[config.mk]
export PLATFORM = ihp-sg13g2
export DESIGN_NAME = nn_pe_seq_flat
export DESIGN_NICKNAME = d
export VERILOG_FILES = /design/src/rtl/nn_pe_seq_if.sv /design/src/rtl/nn_pe_seq.sv /design/src/flat_wrapper.sv
export SDC_FILE = /design/constraint.sdc
export NUM_CORES = 1
export LEC_CHECK = 0
export BUFFER_PORTS_ARGS = -buffer_cell sg13g2_buf_2
export CAP_MARGIN = 5
export CORE_AREA = 24 24 268 271
export CTS_CLUSTER_SIZE = 8
export DETAILED_ROUTE_END_ITERATION = 8
export DIE_AREA = 0 0 292 295
export PLACE_DENSITY = 0.49
export SETUP_SLACK_MARGIN = 0.02
export SKIP_LAST_GASP = 1
export SYNTH_ARGS = -nofsm -noshare
export SYNTH_HDL_FRONTEND = slang
export SYNTH_SLANG_ARGS = --single-unit
[constraint.sdc]
create_clock -name clk -period 3.7 [get_ports clk]
set_clock_uncertainty 0.15 [all_clocks]
set_input_delay 0.185 -clock clk [delete_from_list [all_inputs] [get_ports clk]]
set_output_delay 0.185 -clock clk [all_outputs]
set_load 0.02 [all_outputs]
[src/rtl/nn_pe_seq_if.sv]
// Port bundle between the nn_pe_seq sequencer (master) and its environment:
// weight load port, input sample stream, PE drive/return and result stream.
interface nn_pe_seq_if #(
   parameter int N_IN  = 4,
   parameter int N_OUT = 2
);
   localparam int AW = $clog2(N_IN * N_OUT);
   localparam int JW = (N_OUT > 1) ? $clog2(N_OUT) : 1;

   // Handshakes: a beat transfers on a rising clk edge where valid & ready are
   // both high; the source holds data stable while valid is high and not ready.
   logic          w_we;
   logic [AW-1:0] w_addr;
   logic [15:0]   w_data;
   logic [15:0]   x_in;
   logic          x_valid;
   logic          x_ready;
   logic          pe_clr;
   logic [15:0]   pe_x;
   logic [15:0]   pe_w;
   logic [15:0]   pe_z;
   logic [15:0]   y;
   logic [JW-1:0] y_idx;
   logic          y_valid;
   logic          y_ready;
   logic          busy;
   logic          done;
   logic [2:0]    state_dbg;

   modport master (
      input  w_we, w_addr, w_data, x_in, x_valid, pe_z, y_ready,
      output x_ready, pe_clr, pe_x, pe_w, y, y_idx, y_valid, busy, done, state_dbg
   );

   modport slave (
      output w_we, w_addr, w_data, x_in, x_valid, pe_z, y_ready,
      input  x_ready, pe_clr, pe_x, pe_w, y, y_idx, y_valid, busy, done, state_dbg
   );
endinterface

[src/rtl/nn_pe_seq.sv]
// Fully connected layer sequencer: buffers one input vector, replays (x, w)
// pairs into an external MAC element per neuron and streams activated results.
module nn_pe_seq #(
   parameter int N_IN  = 4,
   parameter int N_OUT = 2,
   parameter int ACT   = 1
) (
   input  logic         clk,
   input  logic         rst_n,
   nn_pe_seq_if.master  bus
);
   localparam int NW = N_IN * N_OUT;
   localparam int AW = $clog2(NW);
   localparam int IW = $clog2(N_IN);
   localparam int JW = (N_OUT > 1) ? $clog2(N_OUT) : 1;

   typedef enum logic [2:0] {
      S_LOAD = 3'd0,
      S_CLR  = 3'd1,
      S_MAC  = 3'd2,
      S_CAP  = 3'd3,
      S_OUT  = 3'd4
   } state_t;

   state_t        state;
   state_t        state_nx;
   logic [IW-1:0] i;
   logic [JW-1:0] j;
   logic [15:0]   xbuf [N_IN];
   logic [15:0]   wmem [NW];
   logic [15:0]   y_q;
   logic [JW-1:0] y_idx_q;
   logic          done_q;

   logic          i_last;
   logic          j_last;
   logic          w_ok;
   logic [AW-1:0] widx;
   logic [15:0]   act_z;

   assign i_last = (i == IW'(N_IN - 1));
   assign j_last = (j == JW'(N_OUT - 1));
   assign w_ok   = ({1'b0, bus.w_addr} < (AW + 1)'(NW));
   assign widx   = AW'(j) * AW'(N_IN) + AW'(i);
   // ReLU only inspects the sign bit; PE wraparound passes through untouched.
   assign act_z  = ((ACT != 0) && bus.pe_z[15]) ? 16'h0000 : bus.pe_z;

   always_comb begin
      state_nx = state;
      unique case (state)
         S_LOAD:  if (bus.x_valid && i_last) state_nx = S_CLR;
         S_CLR:   state_nx = S_MAC;
         S_MAC:   if (i_last) state_nx = S_CAP;
         S_CAP:   state_nx = S_OUT;
         S_OUT:   if (bus.y_ready) state_nx = j_last ? S_LOAD : S_CLR;
         default: state_nx = S_LOAD;
      endcase
   end

   // Every output is decoded from registered state only.
   always_comb begin
      bus.x_ready = (state == S_LOAD);
      bus.busy    = (state != S_LOAD);
      bus.y_valid = (state == S_OUT);
      bus.pe_clr  = (state == S_CLR);
      bus.pe_x    = 16'h0000;
      bus.pe_w    = 16'h0000;
      if (state == S_MAC) begin
         bus.pe_x = xbuf[i];
         bus.pe_w = wmem[widx];
      end
   end

   assign bus.y         = y_q;
   assign bus.y_idx     = y_idx_q;
   assign bus.done      = done_q;
   assign bus.state_dbg = state;

   always_ff @(posedge clk) begin
      if (!rst_n) begin
         state   <= S_LOAD;
         i       <= '0;
         j       <= '0;
         y_q     <= '0;
         y_idx_q <= '0;
         done_q  <= 1'b0;
         for (int k = 0; k < N_IN; k++) xbuf[k] <= '0;
         for (int k = 0; k < NW; k++)   wmem[k] <= '0;
      end else begin
         state  <= state_nx;
         done_q <= 1'b0;
         unique case (state)
            S_LOAD: begin
               if (bus.w_we && w_ok) wmem[bus.w_addr] <= bus.w_data;
               if (bus.x_valid) begin
                  xbuf[i] <= bus.x_in;
                  if (i_last) begin
                     i <= '0;
                     j <= '0;
                  end else begin
                     i <= i + 1'b1;
                  end
               end
            end
            S_MAC: i <= i_last ? '0 : i + 1'b1;
            S_CAP: begin
               y_q     <= act_z;
               y_idx_q <= j;
            end
            S_OUT: begin
               if (bus.y_ready) begin
                  if (j_last) done_q <= 1'b1;
                  else        j      <= j + 1'b1;
               end
            end
            default: ;
         endcase
      end
   end
endmodule

[src/flat_wrapper.sv]
// flat-port wrapper written by rule: the top's interface ports become plain ports
module nn_pe_seq_flat 
#(
   parameter int N_IN  = 4,
   parameter int N_OUT = 2,
   parameter int ACT   = 1
)
  (clk, rst_n, bus_w_we, bus_w_addr, bus_w_data, bus_x_in, bus_x_valid, bus_pe_z, bus_y_ready, bus_x_ready, bus_pe_clr, bus_pe_x, bus_pe_w, bus_y, bus_y_idx, bus_y_valid, bus_busy, bus_done, bus_state_dbg);
  nn_pe_seq_if #(.N_IN(N_IN), .N_OUT(N_OUT)) bus_i ();
  input  logic clk;
  input  logic rst_n;
  input wire logic [$bits(bus_i.w_we)-1:0] bus_w_we;
  input wire logic [$bits(bus_i.w_addr)-1:0] bus_w_addr;
  input wire logic [$bits(bus_i.w_data)-1:0] bus_w_data;
  input wire logic [$bits(bus_i.x_in)-1:0] bus_x_in;
  input wire logic [$bits(bus_i.x_valid)-1:0] bus_x_valid;
  input wire logic [$bits(bus_i.pe_z)-1:0] bus_pe_z;
  input wire logic [$bits(bus_i.y_ready)-1:0] bus_y_ready;
  output wire logic [$bits(bus_i.x_ready)-1:0] bus_x_ready;
  output wire logic [$bits(bus_i.pe_clr)-1:0] bus_pe_clr;
  output wire logic [$bits(bus_i.pe_x)-1:0] bus_pe_x;
  output wire logic [$bits(bus_i.pe_w)-1:0] bus_pe_w;
  output wire logic [$bits(bus_i.y)-1:0] bus_y;
  output wire logic [$bits(bus_i.y_idx)-1:0] bus_y_idx;
  output wire logic [$bits(bus_i.y_valid)-1:0] bus_y_valid;
  output wire logic [$bits(bus_i.busy)-1:0] bus_busy;
  output wire logic [$bits(bus_i.done)-1:0] bus_done;
  output wire logic [$bits(bus_i.state_dbg)-1:0] bus_state_dbg;
  assign bus_i.w_we = bus_w_we;
  assign bus_i.w_addr = bus_w_addr;
  assign bus_i.w_data = bus_w_data;
  assign bus_i.x_in = bus_x_in;
  assign bus_i.x_valid = bus_x_valid;
  assign bus_i.pe_z = bus_pe_z;
  assign bus_i.y_ready = bus_y_ready;
  assign bus_x_ready = bus_i.x_ready;
  assign bus_pe_clr = bus_i.pe_clr;
  assign bus_pe_x = bus_i.pe_x;
  assign bus_pe_w = bus_i.pe_w;
  assign bus_y = bus_i.y;
  assign bus_y_idx = bus_i.y_idx;
  assign bus_y_valid = bus_i.y_valid;
  assign bus_busy = bus_i.busy;
  assign bus_done = bus_i.done;
  assign bus_state_dbg = bus_i.state_dbg;
  nn_pe_seq #(.N_IN(N_IN), .N_OUT(N_OUT), .ACT(ACT)) u_core (.clk(clk), .rst_n(rst_n), .bus(bus_i));
endmodule
* After elaboration in Yosys (flattened, before gate mapping)
Memory sizes are Yosys's and may differ from the RTL's. A register that Yosys moved wholly into a read port is not among the register bits. Cells that the tools add are included.
Word-level totals: register bits after elaboration 24, memory bits (writable) 192, memories kept 2
Cells by class: add/subtract/negate cells 3, equal/unequal tests 10, mux-type cells 34, reduce and logical (&&, ||, !) cells 11
Memory list:
- u_core.wmem | words 8, bits a word 16, read ports 1, clocked after memory_dff 0, write ports 8, RTL line nn_pe_seq.sv:30 | logic [15:0] wmem [NW];
- u_core.xbuf | words 4, bits a word 16, read ports 1, clocked after memory_dff 1, write ports 4, RTL line nn_pe_seq.sv:29 | logic [15:0] xbuf [N_IN];
Operators by type and width (count):
- $mux W16 | 4
- $reduce_or A16 Y1 | 2
- $mux W1 | 17
- $mux W15 | 1
- $pmux W3 S5 | 1
- $mux W3 | 4
- $mux W2 | 5
- $eq A3 B2 Y1 const B | 2
- $ne A2 B1 Y1 const B | 3
- $reduce_and A3 Y1 | 2
- $ne A2 B2 Y1 const B | 2
- $pmux W2 S2 | 1
- $reduce_and A4 Y1 | 1
- $reduce_bool A2 Y1 | 2
- $add A3 B2 Y3 | 1
- $eq A3 B1 Y1 const B | 1
- $eq A3 B3 Y1 const B | 1
- $logic_not A3 Y1 | 1
- $reduce_bool A3 Y1 | 1
- $add A2 B1 Y2 const B | 1
- $eq A2 B2 Y1 const B | 1
- $pmux W1 S2 | 1
- $reduce_and A2 Y1 | 1
- $add A1 B1 Y1 const B | 1
- $logic_and A1 B1 Y1 | 1

* Depth between registers and ports, before layout
Gate-level depths: netlist of the first run.
depth after elaboration 6, gate-level depth with buffers 9

* Worst setup path before layout of the first run
No wires, ideal clock.
kind register to register, start point reg u_core.state[2], in the netlist u_core.bus.state_dbg[2], end point mem u_core.xbuf[3][15], library setup time 0.127 ns, arrival time 1.135 ns, required time 3.423 ns, setup slack 2.288 ns, stages on the path, launching flop included 10, buffers on the path 4, period minus slack after synthesis 1.412 ns, cell sequence dfrbpq_1 > buf_8 > or3_1 > buf_4 > inv_1 > and4_1 > buf_4 > buf_8 > nand2_1 > a21oi_1
RTL lines:
- start: declaration | RTL line nn_pe_seq.sv:25 | state_t state;
- start signal: assignment | RTL line nn_pe_seq.sv:90 | state <= state_nx;
- end: declaration | RTL line nn_pe_seq.sv:29

* Worst setup path in the final report of the first run
start point reg u_core.i[0], end point out bus_pe_w[14]
On the way: longest elaborated chain between the ends 3
Ends and longest elaborated chain:
- start: declaration | RTL line nn_pe_seq.sv:27 | logic [IW-1:0] i;
- start signal: assignment | RTL line nn_pe_seq.sv:101 | i <= i + 1'b1;
- start signal: assignment | RTL line nn_pe_seq.sv:105 | S_MAC: i <= i_last ? '0 : i + 1'b1;
- $add A3 B2 Y3 | RTL line nn_pe_seq.sv:44 | assign widx = AW'(j) * AW'(N_IN) + AW'(i);
- $mem_v2 Z8 W16
- $mux W16 | RTL line nn_pe_seq.sv:68 | if (state == S_MAC) begin
- end: declaration | RTL line flat_wrapper.sv:22 | output wire logic [$bits(bus_i.pe_w)-1:0] bus_pe_w;
No other way between the ends.

==> results.json, run 1 <==
{
  "placeableCoreArea_um2": 59000,
  "synth.area.top_cells": "dfrbpq_1 52%, mux2_1 10%, nand2_1 7.3%, o21ai_1 5.6%, nand2_2 3.6%",
  "fill_cells": 3626,
  "grt_start_max_net_pins": 9,
  "worstPathRequired_ns": 3.37,
  "die_w_um": 292,
  "initial_utilization": 0.349,
  "detailedRoute.firstIterationViolations": 276,
  "cap_violations": 0,
  "numCtsBuffers": 33,
  "post_drt_wl_per_cell_um": 27.3,
  "fanout_violations": 0,
  "cts_sinks": 217,
  "vdd_drop_max_v": 0.00450,
  "grt_use_total": 0.0653,
  "power_per_cell_area_nw_per_um2": 224,
  "critical_path.top_delay_family": "buffers and inverters",
  "path_class": "reg2out",
  "gr-total-overflow": 0,
  "final_period_minus_worst_setup_slack_ns": 2.39,
  "min_delay_path_class": "in2reg",
  "dp_wirelength_um": 32400,
  "area_delta_synth_final_pct": 21.8,
  "route.vias.total": 8466,
  "post-route-period-util": 0.647,
  "finalHoldViolations": 0,
  "postRouteWirelength_um": 43000,
  "clock_latency_ns": 0.30,
  "gpl.final_weighted_congestion": 0.501,
  "yosys_warnings": 1,
  "critical_path.max_fanout": 8,
  "worstSetupEndpointType": "output port",
  "synth_top_area_share": 0.516,
  "whs_ns": 0.0131,
  "worstPathCellList": "buf_2 > buf_1 > buf_1 > buf_1 > mux2_1 > nor2_1 > nor4_1 > buf_2",
  "summed_negative_setup_slack_over_all_endpoints_ns": 0,
  "timing.critical_path.arrival_ns": 2.06,
  "path_common_cell": "buf_1",
  "grt_pass1_vias": 9153,
  "crit_path_buf_inv_count": 5,
  "synth_seq_cells": 217,
  "finalSetupViolations": 0,
  "antenna_found_initial": 0,
  "num-nets-final": 1629,
  "die_height_um": 295,
  "tritoncts": "built",
  "slew_of_the_pin_with_the_lowest_slew_margin_ns": 0.864,
  "root_buffer_master": "buf_8",
  "grt_pass1_wl_um": 65000,
  "vias_per_cell": 5.38,
  "startpoint_class_of_the_critical_path": "flip-flop",
  "core.rowCount": 64,
  "max_clock_freq_mhz": 418,
  "syn_area_um2": 20600,
  "route.detailed.drc": 0,
  "area_leader_netlist": "dfrbpq_1",
  "clkTransAtPathRegs_ns": 0.03,
  "synth.yosys.seq_area_share": 0.516,
  "htree_num_levels": 2,
  "rsz0062_at_grt": "no",
  "drt_pass1_iterations": 6,
  "design.die.area_um2": 86100,
  "cp_slowest_cell": "nor4_1",
  "synth.avg_cell_area_um2": 17.8,
  "layout_common_cells": "217 x dfrbpq_1, 217 x tiehi, 208 x nand2_1, 128 x o21ai_1, 114 x buf_2",
  "diodes": 0,
  "stage_delay_of_the_slowest_cell_on_the_critical_path_ns": 0.27,
  "port-buffer-count": 111,
  "slew_viol_final": 0,
  "outcome": "finished clean",
  "drt.antenna.violating_nets": 0,
  "synthFlopType": "dfrbpq_1",
  "postSynthCellCount": 1154,
  "n_tap_cell": 0,
  "io_pins": 113,
  "synth_cell_types": 32,
  "slew_headroom": 0.655,
  "drive_above_1_share": 0.142,
  "power.static_leakage_uw": 2.24,
  "cts-root-to-sink-buffers": 3
}
## state kept, by name, indices dropped and copies added (netlist names), named ones only
signal                flops
u_core.bus.state_dbg      3
u_core.bus.done           1
u_core.j                  1
u_core.bus.y_idx          1
u_core.bus.y             15
u_core.i                  2
u_core.xbuf              64
u_core.wmem             128
## path summary, 6_finish.rpt
check                           cells after the start                    start  slack (ns)                  to
worst min-delay path                                4            bus_w_addr[1]        0.01  u_core.wmem[0][15]
worst min register to register                      2        u_core.wmem[0][5]        0.14   u_core.wmem[0][5]
worst max-delay path                                8              u_core.i[0]        1.31        bus_pe_w[14]
worst max register to register                      4  u_core.bus.state_dbg[0]        1.56   u_core.wmem[7][4]
## layout make-up
| class | count | area, um^2 | share of cell area |
|---|---|---|---|
| clock buffers | 34 | 1430 | 0.0571 |
| clock inverters | 1 | 5.44 | 0.000217 |
| inverters | 22 | 120 | 0.00477 |
| multi-input cells | 803 | 8590 | 0.342 |
| flip-flops and latches | 217 | 10600 | 0.424 |
| tie cells | 218 | 1580 | 0.0631 |
| repair buffers | 278 | 2720 | 0.109 |
## cells in the mapped netlist, types with 2 or more instances
library cell	number
mux4_1	16
a21oi_1	32
mux2_1	113
and4_1	2
buf_4	6
a22oi_1	2
nor4_1	16
nor4_2	5
buf_2	24
inv_1	22
o21ai_1	128
nand2_1	208
nand2_2	69
nor2b_1	19
nor3_2	2
nand2b_1	18
xnor2_1	3
buf_1	58
nor3_1	20
dfrbpq_1	217
buf_8	22
nor2_1	54
nand3b_1	2
or3_1	2
nand3_1	20
or2_1	2
and2_1	67
## stage by stage
stage	power (uW)	util	instances	area [um^2]	setup slack, ns
6_report	5610	0.425	1573	25100	1.31
5_1_grt	5780	0.425	1573	25100	1.06
4_1_cts	5650	0.425	1573	25100	1.23
3_5_place_dp	3670	0.386	1483	22700	1.43
3_3_place_gp	3670	0.386	1483	22700	1.39
2_1_floorplan	3580	-	1370	22200	2.29
## worst reg2reg max path, stage delays in order (launching register included)
cell and delay (ns):
dfrbpq_1 0.19, nand3b_1 0.35, nor3_1 0.79, buf_2 0.35, mux2_1 0.20
## where the power goes
group,total [uW],internal [uW],switching (uW)
registers,3290,3260,22.6
logic,384,187,196
clock network,1940,1230,706
total,5610,4680,925
## timing repair
action,4_1_cts,5_1_grt
gates resized for setup,0,0
endpoints found under the hold margin,190,0
hold buffers,55,0
setup buffers,0,0
## layer usage
metal	global-route usage	vias up	routed length [um]
Metal5	0	-	7
Metal4	0	2	281
Metal3	0.116	48	20700
Metal2	0.148	3779	22000
Metal1	-	4637	-
## logic make-up after synthesis
family | count (synthesis) | share of synthesized area
XOR/XNOR | 3 | 0.00211
multiplexers | 129 | 0.129
flip-flops | 217 | 0.516
AO/OA/AOI/OAI | 162 | 0.0715
buffers and inverters | 132 | 0.0662
other | 2 | 0.000705
AND/OR/NAND/NOR | 509 | 0.214
Power figures use the tool's default switching activity.
==> run 2: changes to the inputs <==
Settings changed: ABC_AREA set to 1, CORE_AREA 24 24 268 271 to 24 24 269 272, DIE_AREA 0 0 292 295 to 0 0 293 296, PLACE_DENSITY 0.49 to 0.51.
Clock period 3.7 ns to 2 ns, I/O delays scaled along.
==> results.json, run 2 <==
{
  "num-nets-final": 1870,
  "cts_sinks": 217,
  "postSynthCellCount": 1362,
  "area_delta_synth_final_pct": 23.9,
  "timing.critical_path.arrival_ns": 1.54,
  "synth.area.top_cells": "dfrbpq_1 51%, nand3_1 14%, nand2_1 9.4%, nand2_2 3.3%, a21oi_1 3.2%",
  "synth_comb_area_leader": "simple AND/OR/NAND/NOR gates",
  "finalSetupViolations": 0,
  "synthFlopType": "dfrbpq_1",
  "globalRoute.busiestLayer": "Metal2",
  "post-route-period-util": 0.895,
  "io_pins": 113,
  "reg2reg_slack_ns": 0.34,
  "crit-reg2reg-launch": "u_core.bus.state_dbg[0]",
  "startpoint_class_of_the_critical_path": "flip-flop",
  "placeableCoreArea_um2": 59200,
  "path_common_cell": "buf_2",
  "synth-xor-area-share": 0,
  "multi_input_area_um2": 8510,
  "postLayoutSetupSlackWorst_ns": 0.210,
  "die_w_um": 293,
  "post_drt_wl_per_cell_um": 27.9,
  "metal2_usage": 0.187,
  "worst-r2r-cell-count": 8,
  "vias_per_cell": 5.60,
  "port-buffer-count": 111,
  "fanout_violations": 0,
  "yosys_warnings": 1,
  "final_period_minus_worst_setup_slack_ns": 1.79,
  "synth_top_cells_by_count": "313 x nand3_1, 269 x nand2_1, 217 x dfrbpq_1",
  "critical_path.max_fanout": 8,
  "stage_delay_of_the_slowest_cell_on_the_critical_path_ns": 0.24,
  "layout_common_cells": "313 x nand3_1, 268 x nand2_1, 217 x dfrbpq_1, 217 x tiehi, 139 x buf_1",
  "clock_latency_ns": 0.31,
  "synth_top_area_share": 0.513,
  "gr-usage-metal4": 0.0000488,
  "rsz0062_at_grt": "yes",
  "min_delay_path_class": "in2reg",
  "cts-root-to-sink-buffers": 3,
  "gr-total-overflow": 0,
  "synth_seq_cells": 217,
  "clkTransAtPathRegs_ns": 0.03,
  "drt.antenna.violating_nets": 0,
  "place_worst_setup_slack_ns": 0.312,
  "summed_negative_setup_slack_over_all_endpoints_ns": 0,
  "drive_above_1_share": 0.138,
  "cap_violations": 0,
  "worstPathCellList": "inv_1 > nor3_1 > buf_1 > buf_2 > nand2_1 > nor2b_1 > buf_2",
  "diodes": 0,
  "detailedRoute.firstIterationViolations": 533,
  "post_synth_and_or_nand_nor_area_fraction": 0.349,
  "slew_of_the_pin_with_the_lowest_slew_margin_ns": 0.353,
  "grtUsagemetal3": 0.124,
  "path_class": "reg2out",
  "grt_pass1_wl_um": 77000,
  "postRouteWirelength_um": 50700,
  "tritoncts": "built",
  "synth.yosys.seq_area_share": 0.513,
  "route.vias.total": 10200,
  "worstSetupEndpointType": "output port",
  "final-seq-area_um2": 10600,
  "vdd_drop_max_v": 0.00847,
  "fill_cells": 3716,
  "yosys-mux-area-fraction": 0,
  "power.static_leakage_uw": 2.21,
  "layout.cells.most_common": "nand3_1",
  "antenna_found_initial": 0,
  "cp_slowest_cell": "dfrbpq_1",
  "initial_utilization": 0.350,
  "synth_cell_types": 29,
  "grt_pass1_vias": 10600,
  "worstReg2RegEnd": "u_core.xbuf[2][14]",
  "area_leader_netlist": "dfrbpq_1",
  "finalHoldViolations": 0,
  "slew_viol_final": 0,
  "grt_start_max_net_pins": 9,
  "post-synth-top-count-cell": "nand3_1",
  "dp_wirelength_um": 38600,
  "crit_start": "u_core.bus.state_dbg[1]",
  "post_cts.repair.setup_buffers": 0,
  "htree_num_levels": 2,
  "route.detailed.drc": 0,
  "n_tap_cell": 0,
  "slew_headroom": 0.859,
  "area_fraction_in_compound_gates_after_synthesis": 0.0604,
  "core.rowCount": 64,
  "root_buffer_master": "buf_8",
  "power_per_cell_area_nw_per_um2": 468,
  "drt_pass1_iterations": 4,
  "numCtsBuffers": 33,
  "die_height_um": 296,
  "max_clock_freq_mhz": 559,
  "worstPathRequired_ns": 1.75,
  "synth.avg_cell_area_um2": 15.2,
  "gpl.final_weighted_congestion": 0.530,
  "max_reg_flops": 128,
  "largest_register": "u_core.wmem",
  "timing.critical_path.to": "bus_pe_w[8]",
  "design.die.area_um2": 86700,
  "grt_use_total": 0.0764,
  "syn_area_um2": 20700,
  "outcome": "finished clean"
}
==> run 2: area by class of cell <==
cell class / instances / share of cell area
inverters: 44 / 0.00996
clock inverters: 1 / 0.000212
flip-flops and latches: 217 / 0.414
repair buffers: 332 / 0.127
multi-input cells: 968 / 0.331
clock buffers: 34 / 0.0558
tie cells: 218 / 0.0616
==> run 2: worst min path at each step <==
| stage | start | endpoint | slack (ns) | cells after the start |
|---|---|---|---|---|
| floorplan | bus_y_ready | u_core.bus.done | 0.04 | 2 |
| global placement | bus_y_ready | u_core.bus.done | 0.12 | 3 |
| detailed placement | bus_y_ready | u_core.bus.done | 0.12 | 3 |
| CTS | bus_w_we | u_core.wmem[2][15] | 0.04 | 5 |
| global route | bus_w_we | u_core.wmem[7][15] | 0.06 | 5 |
| finish | bus_w_we | u_core.wmem[5][14] | 0.06 | 5 |
==> run 2: cell families (layout without fill, tap and decap cells) <==
group	count (synthesis)	in the layout
other cells	2	218
compound gates	131	131
buf+inv	175	411
flops	217	217
simple gates	837	837
==> run 2: critical path: cells and delay by family, from the launching register on <==
family / cells / cell delay, ns
buffers and inverters: 4 / 0.58
AND/OR/NAND/NOR: 3 / 0.41
flip-flops: 1 / 0.24
==> run 2: routing by layer <==
metal   vias up  wire length [um]
Metal1     5376                 -
Metal2     4613             27100
Metal3      159             22400
Metal4        4              1130
Metal5        -                28
==> run 2: per-stage QoR <==
step                      utilization  hold WS [ns]  total power (uW)  cells  cell area (um^2)
after floorplan                     -        0.0420              7760   1578             22300
after global placement          0.392         0.118              8430   1717             23200
after detailed placement        0.392         0.120              8440   1717             23200
after CTS                       0.434        0.0436             12100   1814             25700
after global routing            0.434        0.0629             12500   1814             25700
final                           0.434        0.0565             12000   1814             25700
==> run 2: timing repair <==
action,CTS,global route
resized for setup,0,4
hold buffers,62,0
endpoints found under the setup margin,0,14
endpoints found under the hold margin,212,0
==> run 2: power by group <==
group,switching [uW],internal (uW)
Combinational,1360,691
Sequential,120,6270
Clock,1310,2280
Total,2790,9240
==> run 3: changes to the inputs <==
Settings changed: CORE_AREA 24 24 269 272 to 24 24 288 291, DIE_AREA 0 0 293 296 to 0 0 312 315, PLACE_DENSITY 0.51 to 0.45.
==> results.json, run 3 (synthesis gave the netlist of run 2 again) <==
{
  "vdd_drop_max_v": 0.00842,
  "largest_register": "u_core.wmem",
  "layout.cells.most_common": "nand3_1",
  "clock_latency_ns": 0.32,
  "htree_num_levels": 2,
  "startpoint_class_of_the_critical_path": "flip-flop",
  "power_frac_comb": 0.175,
  "slew_of_the_pin_with_the_lowest_slew_margin_ns": 0.463,
  "max_clock_freq_mhz": 547,
  "min_delay_path_class": "in2reg",
  "outcome": "finished clean",
  "slew_headroom": 0.815,
  "vias_per_cell": 5.56,
  "grt_use_total": 0.0708,
  "critical_path.max_fanout": 8,
  "dp_wirelength_um": 40400,
  "grt_start_max_net_pins": 9,
  "gpl.final_weighted_congestion": 0.510,
  "area_delta_synth_final_pct": 24.0,
  "fanout_violations": 0,
  "post_drt_wl_per_cell_um": 29.4,
  "n_tap_cell": 0,
  "worstPathCellList": "inv_1 > nand2_1 > buf_2 > buf_8 > nor2b_1 > nor4_1 > nor2_1 > buf_2",
  "finalHoldViolations": 0,
  "gr-total-overflow": 0,
  "initial_utilization": 0.301,
  "drt.antenna.violating_nets": 0,
  "min_to": "u_core.wmem[3][15]",
  "layoutNonFillerInstCount": 1818,
  "power_per_cell_area_nw_per_um2": 471,
  "path_class": "reg2out",
  "multi_input_area_um2": 8510,
  "port-buffer-count": 111,
  "tritoncts": "built",
  "rsz0062_at_grt": "yes",
  "clkTransAtPathRegs_ns": 0.03,
  "post-route-period-util": 0.913,
  "dpl.cell_count": 1723,
  "cap_violations": 0,
  "drt_pass1_iterations": 5,
  "slew_viol_final": 0,
  "final-seq-area_um2": 10600,
  "cts_sinks": 217,
  "placeableCoreArea_um2": 68900,
  "core.rowCount": 69,
  "io_pins": 113,
  "max_reg_flops": 128,
  "switching_share": 0.236,
  "worst-r2r-cell-count": 7,
  "die_height_um": 315,
  "final_period_minus_worst_setup_slack_ns": 1.83,
  "antenna_found_initial": 0,
  "cts-root-to-sink-buffers": 3,
  "worstSetupEndpointType": "output port",
  "worstReg2RegEnd": "u_core.wmem[3][4]",
  "p_sw_uw": 2870,
  "power.static_leakage_uw": 2.80,
  "timing.critical_path.arrival_ns": 1.58,
  "diodes": 0,
  "crit_path_buf_inv_count": 4,
  "crit-reg2reg-launch": "u_core.bus.state_dbg[1]",
  "grt_pass1_vias": 10800,
  "layout_common_cells": "313 x nand3_1, 269 x nand2_1, 217 x dfrbpq_1, 217 x tiehi, 140 x buf_1",
  "power.share.sequential": 0.527,
  "path_common_cell": "buf_2",
  "design.die.area_um2": 98300,
  "power.clock.fraction": 0.298,
  "path_depth": 8,
  "route.vias.total": 10100,
  "route.detailed.drc": 0,
  "hold_path_depth": 4,
  "critical_path.top_delay_family": "simple AND/OR/NAND/NOR gates",
  "root_buffer_master": "buf_8",
  "post_cts.repair.setup_buffers": 0,
  "num-nets-final": 1874,
  "finalSetupViolations": 0,
  "detailedRoute.firstIterationViolations": 361,
  "postRouteWirelength_um": 53500,
  "internal_power_uw": 9250,
  "stage_delay_of_the_slowest_cell_on_the_critical_path_ns": 0.24,
  "numCtsBuffers": 33,
  "cp_slowest_cell": "nor4_1",
  "drive_above_1_share": 0.141,
  "grt_pass1_wl_um": 79800,
  "reg2reg_slack_ns": 0.27,
  "whs_ns": 0.0501,
  "fill_cells": 4526,
  "worstPathRequired_ns": 1.75,
  "die_w_um": 312,
  "hold_path_start": "bus_w_addr[0]"
}
-- run 3: power by group through the flow --
stage	Clock [uW]	Sequential, uW	Combinational [uW]
after floorplan	0	6400	1360
after global placement	0	6440	2080
after detailed placement	0	6440	2080
after CTS	3690	6390	2160
after global routing	3860	6410	2380
final	3610	6390	2120
-- run 3: final cells by class --
type                            count  area share
Clock inverter                      1    0.000212
Clock buffer                       34      0.0558
Timing Repair Buffer              336       0.128
Inverter                           44      0.0101
Tie cell                          218      0.0615
Multi-Input combinational cell    968       0.331
Sequential cell                   217       0.413
-- run 3: worst min-delay path, delay by kind of cell --
family        cells  cell delay (ns)
simple gates      3             0.27
buf+inv           1             0.09
-- run 3: worst max path at each step --
| stage | to | start |
|---|---|---|
| 2_1_floorplan | u_core.xbuf[1][5] | u_core.bus.state_dbg[0] |
| 3_3_place_gp | bus_pe_w[4] | u_core.i[0] |
| 3_5_place_dp | u_core.wmem[3][2] | u_core.bus.state_dbg[0] |
| 4_1_cts | bus_pe_w[4] | u_core.i[1] |
| 5_1_grt | bus_pe_w[5] | u_core.i[0] |
| 6_report | bus_pe_w[6] | u_core.i[1] |
-- run 3: per-stage QoR --
step / util / instance area [um^2] / power (uW) / TNS (ns) / setup slack [ns]
2_1_floorplan: - / 22300 / 7760 / 0 / 0.696
3_3_place_gp: 0.338 / 23300 / 8510 / 0 / 0.320
3_5_place_dp: 0.338 / 23300 / 8520 / 0 / 0.311
4_1_cts: 0.373 / 25700 / 12200 / 0 / 0.0314
5_1_grt: 0.373 / 25700 / 12700 / -0.0000776 / -0.0000776
6_report: 0.373 / 25700 / 12100 / 0 / 0.173
-- run 3: timing repair --
item,CTS,global route
hold endpoints to repair,212,0
gates resized for setup,1,8
hold buffers,60,0
setup endpoints to repair,1,14
-- run 3: layer usage --
layer | vias up | global-route usage | wire [um] | share of wire
Metal5 | - | 0 | 0 | 0
Metal4 | 0 | 0 | 751 | 0.014
Metal3 | 113 | 0.116 | 23800 | 0.45
Metal2 | 4605 | 0.173 | 28900 | 0.54
Metal1 | 5383 | - | - | -
